## config.mk

```make
export PLATFORM = asap7
export DESIGN_NAME = dmem_arbiter
export DESIGN_NICKNAME = d
export VERILOG_FILES = /design/src/rtl/dmem_arbiter.sv
export SDC_FILE = /design/constraint.sdc
export NUM_CORES = 1
export LEC_CHECK = 0
export BUFFER_PORTS_ARGS = -buffer_cell BUFx4_ASAP7_75t_R
export CORE_UTILIZATION = 44
export CORNER = TC
export CTS_CLUSTER_SIZE = 12
export DETAILED_ROUTE_END_ITERATION = 12
export PLACE_DENSITY = 0.8
export SYNTH_ARGS = -nofsm -noshare
export SYNTH_HDL_FRONTEND = slang
export SYNTH_SLANG_ARGS = --single-unit
```

## constraint.sdc

```tcl
# times in ps, capacitances in fF
create_clock -name clk -period 230 [get_ports clk]
set_input_delay 34.5 -clock clk [delete_from_list [all_inputs] [get_ports clk]]
set_output_delay 34.5 -clock clk [all_outputs]
set_load 0.5 [all_outputs]
```

## src/rtl/dmem_arbiter.sv

```systemverilog
// Arbitrates the single data-memory port between the CPU memory stage and an external master.
// Latency: grant is combinational (0 cycles uncontested); read data returns 1 cycle after grant.
// Backpressure: a requester holds its request until granted; the CPU sees stall_cpu while denied.
module dmem_arbiter #(
  parameter int XLEN         = 32,
  parameter int STARVE_LIMIT = 4
) (
  input  logic              clk,
  input  logic              reset,
  input  logic              cpu_req,
  input  logic              cpu_we,
  input  logic [XLEN-1:0]   cpu_addr,
  input  logic [XLEN/8-1:0] cpu_be,
  input  logic [XLEN-1:0]   cpu_wd,
  output logic              cpu_gnt,
  output logic              cpu_rvalid,
  output logic [XLEN-1:0]   cpu_rd,
  input  logic              ext_req,
  input  logic              ext_we,
  input  logic [XLEN-1:0]   ext_addr,
  input  logic [XLEN/8-1:0] ext_be,
  input  logic [XLEN-1:0]   ext_wd,
  output logic              ext_gnt,
  output logic              ext_rvalid,
  output logic [XLEN-1:0]   ext_rd,
  output logic              mem_we,
  output logic [XLEN/8-1:0] mem_be,
  output logic [XLEN-1:0]   mem_addr,
  output logic [XLEN-1:0]   mem_wd,
  input  logic [XLEN-1:0]   mem_rd,
  output logic              stall_cpu
);

  localparam logic [3:0] LIMIT = 4'(STARVE_LIMIT);

  typedef enum logic {CPU_PRI = 1'b0, EXT_PRI = 1'b1} state_t;

  state_t          state, state_nxt;
  logic [3:0]      starve_cnt, starve_nxt;
  logic            resp_valid;
  logic            resp_owner;  // 0 = CPU, 1 = external
  logic [XLEN-1:0] cpu_rd_q, ext_rd_q;

  always_comb begin
    cpu_gnt = 1'b0;
    ext_gnt = 1'b0;
    if (state == CPU_PRI) begin
      cpu_gnt = cpu_req;
      ext_gnt = ext_req & ~cpu_req;
    end else begin
      ext_gnt = ext_req;
      cpu_gnt = cpu_req & ~ext_req;
    end
  end

  // Count denied cycles; the threshold flips priority for exactly one slot.
  always_comb begin
    starve_nxt = 4'd0;
    if (ext_req && !ext_gnt)
      starve_nxt = (starve_cnt == LIMIT) ? LIMIT : starve_cnt + 4'd1;

    state_nxt = state;
    if (ext_gnt)
      state_nxt = CPU_PRI;
    else if (state == EXT_PRI && !ext_req)
      state_nxt = CPU_PRI;
    else if (starve_nxt == LIMIT)
      state_nxt = EXT_PRI;
  end

  always_comb begin
    if (ext_gnt) begin
      mem_we   = ext_we;
      mem_be   = ext_be;
      mem_addr = ext_addr;
      mem_wd   = ext_wd;
    end else begin
      mem_we   = cpu_gnt & cpu_we;
      mem_be   = cpu_gnt ? cpu_be : '0;
      mem_addr = cpu_addr;
      mem_wd   = cpu_wd;
    end
  end

  always_ff @(posedge clk or posedge reset) begin
    if (reset) begin
      state      <= CPU_PRI;
      starve_cnt <= 4'd0;
      resp_valid <= 1'b0;
      resp_owner <= 1'b0;
      cpu_rd_q   <= '0;
      ext_rd_q   <= '0;
    end else begin
      state      <= state_nxt;
      starve_cnt <= starve_nxt;
      resp_valid <= (cpu_gnt & ~cpu_we) | (ext_gnt & ~ext_we);
      resp_owner <= ext_gnt;
      if (cpu_rvalid) cpu_rd_q <= mem_rd;
      if (ext_rvalid) ext_rd_q <= mem_rd;
    end
  end

  // Memory read data arrives in the response cycle; the idle side keeps its last word.
  assign cpu_rvalid = resp_valid & ~resp_owner;
  assign ext_rvalid = resp_valid & resp_owner;
  assign cpu_rd     = cpu_rvalid ? mem_rd : cpu_rd_q;
  assign ext_rd     = ext_rvalid ? mem_rd : ext_rd_q;
  assign stall_cpu  = cpu_req & ~cpu_gnt;

endmodule

```

==> results of run 1 <==
==> power by group through the flow <==
stage	clock, mW	sequential, mW	combinational (mW)
floorplan	0	0.401	0.199
global placement	0	0.402	0.502
detailed placement	0	0.403	0.507
CTS	0.257	0.395	0.515
global route	0.269	0.398	0.557
finish	0.255	0.395	0.535
==> repair_timing <==
item,4_1_cts,5_1_grt
resized for setup,17,54
hold buffers,3,11
cloned,2,4
setup endpoints to repair,138,138
pin swaps,8,21
endpoints found under the hold margin,20,11
setup buffers,0,4
==> worst min path at each step <==
stage | endpoint | cells after the start
floorplan | ext_rd_q[23]$_DFF_PP0_ | 1
global placement | ext_rd_q[13]$_DFF_PP0_ | 2
detailed placement | ext_rd_q[13]$_DFF_PP0_ | 2
CTS | ext_rd_q[7]$_DFF_PP0_ | 2
global route | ext_rd_q[27]$_DFF_PP0_ | 2
finish | ext_rd_q[27]$_DFF_PP0_ | 2
==> sequential cells by signal (all words and copies together) (netlist names) <==
signal      cells
cpu_rd_q       32
ext_rd_q       32
resp_owner      1
resp_valid      1
starve_cnt      4
state           1
==> per-layer routing <==
layer	share of wire [%]	wire, µm	track usage [%]	up-vias
M7	0	0	0	-
M6	0	0	0	0
M5	7.6	158	7.08	0
M4	18	370	10.5	162
M3	47	984	26.2	599
M2	27	563	23.4	3101
M1	-	-	-	2262
==> placed cells by master (no fill, tap or decap), types with 3 or more instances in the layout <==
master,count
AND2x2,3
AND3x1,100
AO21x1,127
AO32x1,6
BUFx10,3
BUFx2,14
BUFx3,40
BUFx4,277
BUFx4f,43
BUFx6f,14
DFFASRHQNx1,71
INVx1,38
INVx2,3
INVx3,3
NAND2x2,3
NOR2x1,32
TIEHIx1,71
==> logic make-up (layout without fill, tap and decap cells) <==
logic type | after synthesis | after routing | share of synthesized area, %
xor+xnor | 2 | 2 | 0.556
buf+inv | 81 | 443 | 9.63
flops | 71 | 71 | 46.6
other cells | 1 | 71 | 0.0758
simple gates | 143 | 143 | 21.9
compound gates | 137 | 137 | 21.2
==> worst max-delay path, stage by stage, from the launching register on <==
cell and delay (ps):
DFFASRHQNx1 74, NAND2x2 33, BUFx10 36, AND3x1 29, AO21x1 17, BUFx4 23
==> final cells by class <==
class,instances,share of cell area [%]
clock buffer,12,1.44
clock inverter,4,0.314
inverter,42,1.87
multi-input combinational,282,24.8
sequential,71,26.3
tap,84,2.40
tie,71,3.04
timing repair buffer,385,39.8
==> per-stage QoR <==
| stage | std cells | hold slack (ps) | cell area [µm²] | worst slack, ps |
|---|---|---|---|---|
| global route | 951 | 1.62 | 102 | -91.0 |
| global placement | 911 | 65.3 | 96.6 | -10.5 |
| finish | 951 | 5.11 | 102 | -83.0 |
| floorplan | 505 | 44.9 | 60.8 | 12.2 |
| CTS | 932 | 0.161 | 99.3 | -79.7 |
| detailed placement | 911 | 65.2 | 96.6 | -11.5 |
==> run metrics, run 1 <==
register area share after synthesis 46.6%; footprint of the multi-input gates 25.3 µm²; first-pass GRT wire length 3030 µm; die height 13.5 µm; worst path arrival time 279 ps; HP Class in2reg; unrepaired setup endpoints after global routing true; # fillers 639; Worst R2R End cpu_rd_q[2]$_DFF_PP0_; DR vias 6124; Longest Clk Path Bufs 2; Pwr per Cell Area 11600 nW/µm²; setup TNS -10396 ps; Remaining DRCs 0; post-synth top area share 46.6%; Post-synth top flop DFFASRHQNx1; outcome complete, but fails checks; Sw Share 28.8%; fin nets 1036; setup slack, reg-to-reg 3 ps; Post-Syn Area 57.7 µm²; fmax 3190 MHz; Worst EP required 196 ps; reg-to-reg startpoint resp_valid$_DFF_PP0_; clock group share of total power 21.5%; Die X 13.5 µm; CP Launch Type register; Critical Path Start state$_DFFE_PP0P_; critical path class reg2out; Max Cap Violations 0; CTS root buf BUFx4; Iteration-0 DRC Markers 88; share of post-route cells with drive strength above 1 48.3%; drt first pass iters 4; post-DP HPWL 1650 µm; final worst setup slack -83.0 ps; Hold Fails Final Rpt 0; later-pin clock latency in the skew report 61 ps; Synth Register Bits 71; # IOs 312; library cells used by synthesis 21; Starting Density 44.7%; via count of the first global-routing pass 5912; worst slew pin tran 95.5 ps; Clock Skew 3.46 ps; Mapped Cells 435; area grow syn2layout 77.0%; most common cell in the netlist AO21x1; Synth top cells by count AO21x1 (127), AND3x1 (100), DFFASRHQNx1 (71), INVx1 (41), NOR2x1 (32); Psw 341 µW; Crit. End Element primary output; WL/cell 2.18 µm; vias per inst 6.44; CTS buffer count 9; fraction of registers with async set/reset 100%; Slew HR 70.2%; Tot GR Track Use 13.5%; Pleak 87.8 nW; Finished Core Util 79.1%; ratio of final minimum period to clock period 136%; CTS tree done; Clock H-tree levels 3; Slew Viols, Final 0; syn_area_per_cell 0.133 µm²; Tmin final 313 ps; gpl congestion 0.626; Worst Setup EP mem_wd[28]; Seq pwr share 33.4%; Reg clk slew, reported paths 22 ps; antenna viol nets, final 0; grt total ovfl 0; antenna diode count 0; combinational power share 45.2%; CTS sink cnt 71; setup violators final 138; Yosys warnings 1; R2R depth 5; Hold Path Origin mem_rd[27]; VDD IR-drop max 5.44 mV; die area 181 µm²; core footprint 129 µm²; CP max FO 27; maximum number of pins on one net before global-route repair 49; total power 1.18 mW; cell row count 42; WL final 2080 µm; port bufs 311; failing checks negative setup slack; Cell Int Power 844 µW; Register Area 26.9 µm²; Area contributors post-synth DFFASRHQNx1 (47%), AO21x1 (19%), AND3x1 (15%); area leader, netlist DFFASRHQNx1
(Power assumes the default switching activity.)
==> inputs of run 2 (changes only) <==
MAX_ROUTING_LAYER = M5   (was default)
==> run 2 against run 1 <==
Net effect: the run still ends with negative setup slack unresolved; core utilization is 3.8 points higher; power up 7.9%; sequential cell count unchanged; clock power increased by 9.0%; via count is 3.5% higher; global-route usage rose by 4.2 points; die area unchanged; largest cell class unchanged.
==> run metrics, run 2 (synthesis results as in run 1) <==
Max stage delay cell, worst path DFFASRHQNx1; CTS tree done; Hold Fails Final Rpt 0 (unchanged); setup TNS -10669 ps (-273 ps); most frequent cells in the layout BUFx4 (249), AO21x1 (127), AND3x1 (100); Longest Clk Path Bufs 2 (unchanged); final instance area 107 µm² (+4.9%); Pleak 96.0 nW (+9.3%); CP Buf/Inv Count 3 (+1); gpl congestion 0.724 (+16%); fmax 3170 MHz (-0.63%); Regs by FF count cpu_rd_q x32, ext_rd_q x32, starve_cnt x4; post-DP HPWL 1650 µm (-0.30%); commonest non-fill, non-tap cell in the layout BUFx4; antenna diode count 0 (unchanged); maximum number of pins on one net before global-route repair 55 (+12%); WL final 2230 µm (+7.4%); crit-path cells NOR2x2, BUFx6f, BUFx24, NOR2x2, AO21x1, BUFx4f; CP max FO 5 (-81%); antenna viol nets, final 0 (unchanged); core footprint 129 µm² (unchanged); setup violators final 157 (+14%); CP Launch Type register; unrepaired setup endpoints after global routing true; CTS sink cnt 71 (unchanged); drt first pass iters 4 (unchanged); cell repeated most along the worst path NOR2x2; port bufs 311 (unchanged); HP Class in2reg; DR vias 6337 (+3.5%); Starting Density 44.7% (unchanged); Remaining DRCs 0 (unchanged); Max Cap Violations 0 (unchanged); final worst setup slack -85.0 ps (-1.98 ps); Tmin final 315 ps (+1.98 ps); vias per inst 6.55 (+1.8%); via count of the first global-routing pass 6000 (+1.5%); area grow syn2layout 85.6%; Reg clk slew, reported paths 22 ps (about the same); die height 13.5 µm (unchanged); VDD IR-drop max 5.30 mV (-2.6%); worst path arrival time 280 ps (+2 ps); Crit. End Element primary output; Clock H-tree levels 3 (unchanged); total power 1.28 mW (+7.9%); Iteration-0 DRC Markers 110 (+25%); WL/cell 2.31 µm (+5.6%); Slew Viols, Final 0 (unchanged); critical path class reg2out; # fillers 560 (-12%); Slew HR 70.0% (-0.14 points); CTS buffer count 9 (unchanged); slowest cell delay on critical path 79 ps (+5 ps); Die X 13.5 µm (unchanged); CTS root buf BUFx4; die area 181 µm² (unchanged); Placement Cell Area 96.6 µm² (unchanged); grt total ovfl 0 (unchanged); fin nets 1052 (+1.5%); cell family with most CP delay flip-flops; failing checks negative setup slack; first-pass GRT wire length 3040 µm (+0.26%); Clock Skew 4.02 ps (+0.563 ps); share of post-route cells with drive strength above 1 52.7% (+4.3 points); outcome complete, but fails checks; ratio of final minimum period to clock period 137% (+0.86 points); Worst EP required 196 ps (about the same); cell row count 42 (unchanged); worst slew pin tran 96.0 ps (+0.445 ps); Pwr per Cell Area 11900 nW/µm² (+2.9%); Tot GR Track Use 17.7% (+4.2 points); later-pin clock latency in the skew report 63 ps (+2 ps); # IOs 312 (unchanged)
run 2: changes by cell type in the layout (fill, tap and decap cells not counted), moves of 2 or more:
cell     change
BUFx12f      +6
BUFx2        -7
BUFx3       +17
BUFx4       -28
BUFx4f      +29
INVx4        -2
NOR2x1      -30
NOR2x2      +30
run 2: worst paths after layout:
path / endpoint / cells past startpoint / slack (ps) / startpoint
worst max-delay path: ext_rd[3] / 6 / -85 / resp_valid$_DFF_PP0_
worst min-delay path: ext_rd_q[24]$_DFF_PP0_ / 2 / 4 / mem_rd[24]
worst max register to register: ext_rd_q[0]$_DFF_PP0_ / 8 / -25 / resp_valid$_DFF_PP0_
worst min register to register: cpu_rd_q[27]$_DFF_PP0_ / 2 / 70 / cpu_rd_q[27]$_DFF_PP0_
max in group asynchronous: ext_rd_q[28]$_DFF_PP0_ / 4 / 139 / reset
min in group asynchronous: ext_rd_q[13]$_DFF_PP0_ / 3 / 13 / reset
run 2: power breakdown:
group          internal, mW  switching (mW)  total, mW
combinational         0.389           0.203      0.592
sequential            0.370          0.0376      0.407
clock                 0.145           0.133      0.278
total                 0.904           0.374       1.28
run 2: final cells by class:
| type | instances | area, µm² | share of cell area (%) |
|---|---|---|---|
| Clock buffer | 13 | 1.71 | 1.59 |
| Clock inverter | 3 | 0.248 | 0.231 |
| Inverter | 42 | 1.91 | 1.78 |
| Multi-Input combinational cell | 282 | 27.1 | 25.3 |
| Sequential cell | 71 | 26.9 | 25.1 |
| Tap cell | 84 | 2.45 | 2.29 |
| Tie cell | 71 | 3.11 | 2.90 |
| Timing Repair Buffer | 401 | 43.7 | 40.8 |
run 2: through the flow:
stage	util [%]	setup slack (ps)	hold slack [ps]	cells
floorplan	-	12.2	44.9	505
global placement	74.8	-10.6	65.3	911
detailed placement	74.8	-12.0	66.0	911
CTS	77.3	-82.1	0.714	935
global route	82.9	-94.8	0.405	967
finish	82.9	-85.0	4.17	967
run 2: routing by layer:
layer / up-vias / routed length [µm] / track usage [%] / part of all wire, %
M1: 2294 / - / - / -
M2: 3219 / 619 / 25.0 / 28
M3: 661 / 1060 / 26.2 / 48
M4: 163 / 370 / 8.85 / 17
M5: 0 / 176 / 7.15 / 7.9
M6: 0 / 0 / - / 0
M7: - / 0 / - / 0
run 2: timing repair:
item                                    in CTS  in global routing
setup buffers                                1                 26
hold endpoints to repair                    22                  2
resized for setup                           10                124
pin swaps                                    5                 31
gates cloned                                 2                  7
endpoints found under the setup margin     138                140
hold buffers                                 5                  2
==> inputs of run 3 (changes only) <==
CORE_UTILIZATION = 47   (was 44)
PLACE_DENSITY = 0.84   (was 0.8)
clock period = 403 ps   (was 230 ps; I/O delays follow)
==> run 3 against run 2 <==
Net effect: the run now ends clean; wire length is 14% lower; register-to-register slack improved by 170 ps; power fell by 50%; sequential power is 45% lower; setup slack gained 100 ps; via count decreased by 9.4%; sequential share of layout area up 3.4 points; worst hold slack better by 22 ps; die area shrank 5.5%; non-clock buffer count decreased by 80.
==> run metrics, run 3 (synthesis results as in run 1) <==
fmax 2590 MHz; antenna viol nets, final 0 (unchanged); Regs by FF count cpu_rd_q x32, ext_rd_q x32, starve_cnt x4; grt total ovfl 0 (unchanged); Slew HR 59.4% (-11 points); Pwr per Cell Area 6780 nW/µm² (-43%); maximum number of pins on one net before global-route repair 72 (+31%); total power 639 µW (-50%); Clock Skew 3.79 ps (-0.231 ps); CTS Hold Buffers Added 0 (-5); antenna diode count 0 (unchanged); setup TNS 0 ps (+10669 ps); commonest non-fill, non-tap cell in the layout BUFx4; later-pin clock latency in the skew report 62 ps (about the same); Hold Fails Final Rpt 0 (unchanged); WL final 1930 µm (-14%); Clock H-tree levels 3 (unchanged); worst slew pin tran 130 ps (+33.9 ps); HP Class in2reg; Reg clk slew, reported paths 24 ps (+2 ps); gpl congestion 0.717 (-0.97%); Seq pwr share 35.3% (+3.4 points); setup violators final 0 (-100%); CTS sink cnt 71 (unchanged); Slew Viols, Final 0 (unchanged); WL/cell 2.18 µm (-5.4%); Iteration-0 DRC Markers 147 (+34%); cell family with most CP delay buffers and inverters; die area 171 µm² (-5.5%); Tmin final 386 ps; Longest Clk Path Bufs 2 (unchanged); VDD IR-drop max 5.27 mV (-0.59%); die height 13.1 µm (-2.8%); CTS root buf BUFx4; slowest cell delay on critical path 74 ps (-4 ps); Tot GR Track Use 17.7% (+0.028 points); Cell Int Power 458 µW (-49%); CTS tree done; Max stage delay cell, worst path DFFASRHQNx1; share of post-route cells with drive strength above 1 43.7% (-9.0 points); Max Cap Violations 0 (unchanged); fin nets 972 (-7.6%); worst path arrival time 326 ps (+46 ps); unrepaired setup endpoints after global routing false; Remaining DRCs 0 (unchanged); ratio of final minimum period to clock period 95.9%; DR vias 5739 (-9.4%); core footprint 119 µm² (-7.9%); first-pass GRT wire length 2870 µm (-5.6%); via count of the first global-routing pass 5608 (-6.5%); drt first pass iters 4 (unchanged); most frequent cells in the layout BUFx4 (321), AO21x1 (127), AND3x1 (100); Crit. End Element primary output; crit-path cells BUFx4f, NAND2x1, BUFx4, AO21x1, BUFx4; Starting Density 48.5% (+3.8 points); cell repeated most along the worst path BUFx4; area grow syn2layout 63.4%; Pleak 76.2 nW (-21%); vias per inst 6.50 (-0.82%); outcome finished clean; cell row count 40 (-4.8%); CP max FO 34 (+29); post-DP HPWL 1620 µm (-1.8%); CP Launch Type register; Psw 181 µW (-52%); # IOs 312 (unchanged); clock group share of total power 24.0% (+2.3 points); CP Buf/Inv Count 3 (unchanged); Sw Share 28.4% (-0.91 points); # fillers 599 (+7.0%); combinational power share 40.7% (-5.7 points); port bufs 311 (unchanged); Die X 13.1 µm (-2.8%); critical path class reg2out; Worst EP required 343 ps (+147 ps); CTS buffer count 9 (unchanged)
-- run 3: cell types whose count changed in the layout (fill, tap and decap cells not counted), sizes merged --
| cell | before | now |
|---|---|---|
| BUF | 414 | 334 |
-- run 3: per-layer routing --
metal	wire length (µm)	GRT usage [%]	vias up
M7	0	-	-
M6	0	-	0
M5	178	6.92	0
M4	379	11.2	181
M3	836	25.0	554
M2	530	24.7	2870
M1	-	-	2134
-- run 3: final cells by class --
type                    instances  area, µm²  area share (%)
clock buffers                  13       1.65            1.75
clock inverters                 3      0.277           0.294
inverters                      42       1.88            1.99
multi-input cells             282       25.2            26.7
flip-flops and latches         71       26.9            28.5
well taps                      80       2.33            2.47
tie cells                      71       3.11            3.29
repair buffers                321       33.0            34.9
-- run 3: metrics by stage --
| step | area, µm² | hold WS [ps] | utilization, % | setup slack (ps) | std cells |
|---|---|---|---|---|---|
| 2_1_floorplan | 60.8 | 68.3 | - | 159 | 505 |
| 3_3_place_gp | 92.3 | 69.6 | 77.6 | 90.6 | 867 |
| 3_5_place_dp | 92.3 | 69.3 | 77.6 | 82.3 | 867 |
| 4_1_cts | 94.2 | 25.2 | 79.2 | 11.3 | 883 |
| 5_1_grt | 94.3 | 22.1 | 79.3 | 4.36 | 883 |
| 6_report | 94.3 | 26.2 | 79.3 | 16.6 | 883 |
-- run 3: worst paths after layout --
kind,to,cells past startpoint,start,slack [ps]
hold reg to reg,cpu_rd_q[18]$_DFF_PP0_,2,cpu_rd_q[18]$_DFF_PP0_,69
hold / removal,ext_rd_q[18]$_DFF_PP0_,2,mem_rd[18],26
min in group asynchronous,cpu_rd_q[11]$_DFF_PP0_,3,reset,36
setup reg to reg,cpu_rd_q[0]$_DFF_PP0_,4,resp_owner$_DFF_PP0_,148
max in group asynchronous,ext_rd_q[20]$_DFF_PP0_,3,reset,325
setup / recovery,cpu_rd[25],5,resp_owner$_DFF_PP0_,17
-- run 3: power by group through the flow --
stage               sequential (mW)  clock (mW)  combinational [mW]
floorplan                     0.229           0               0.113
global placement              0.230           0               0.259
detailed placement            0.230           0               0.261
CTS                           0.225       0.154               0.262
global route                  0.227       0.162               0.272
finish                        0.225       0.153               0.260
-- run 3: timing repair --
item,CTS,global route
setup buffers,0,0
resized for setup,0,4
setup endpoints to repair,0,15
-- run 3: worst reg2reg max path, delay by kind of cell (launching register included) --
kind            cells  stage delay, ps
buf+inv             2              92
simple gates        1              22
flops               1              74
compound gates      1              49
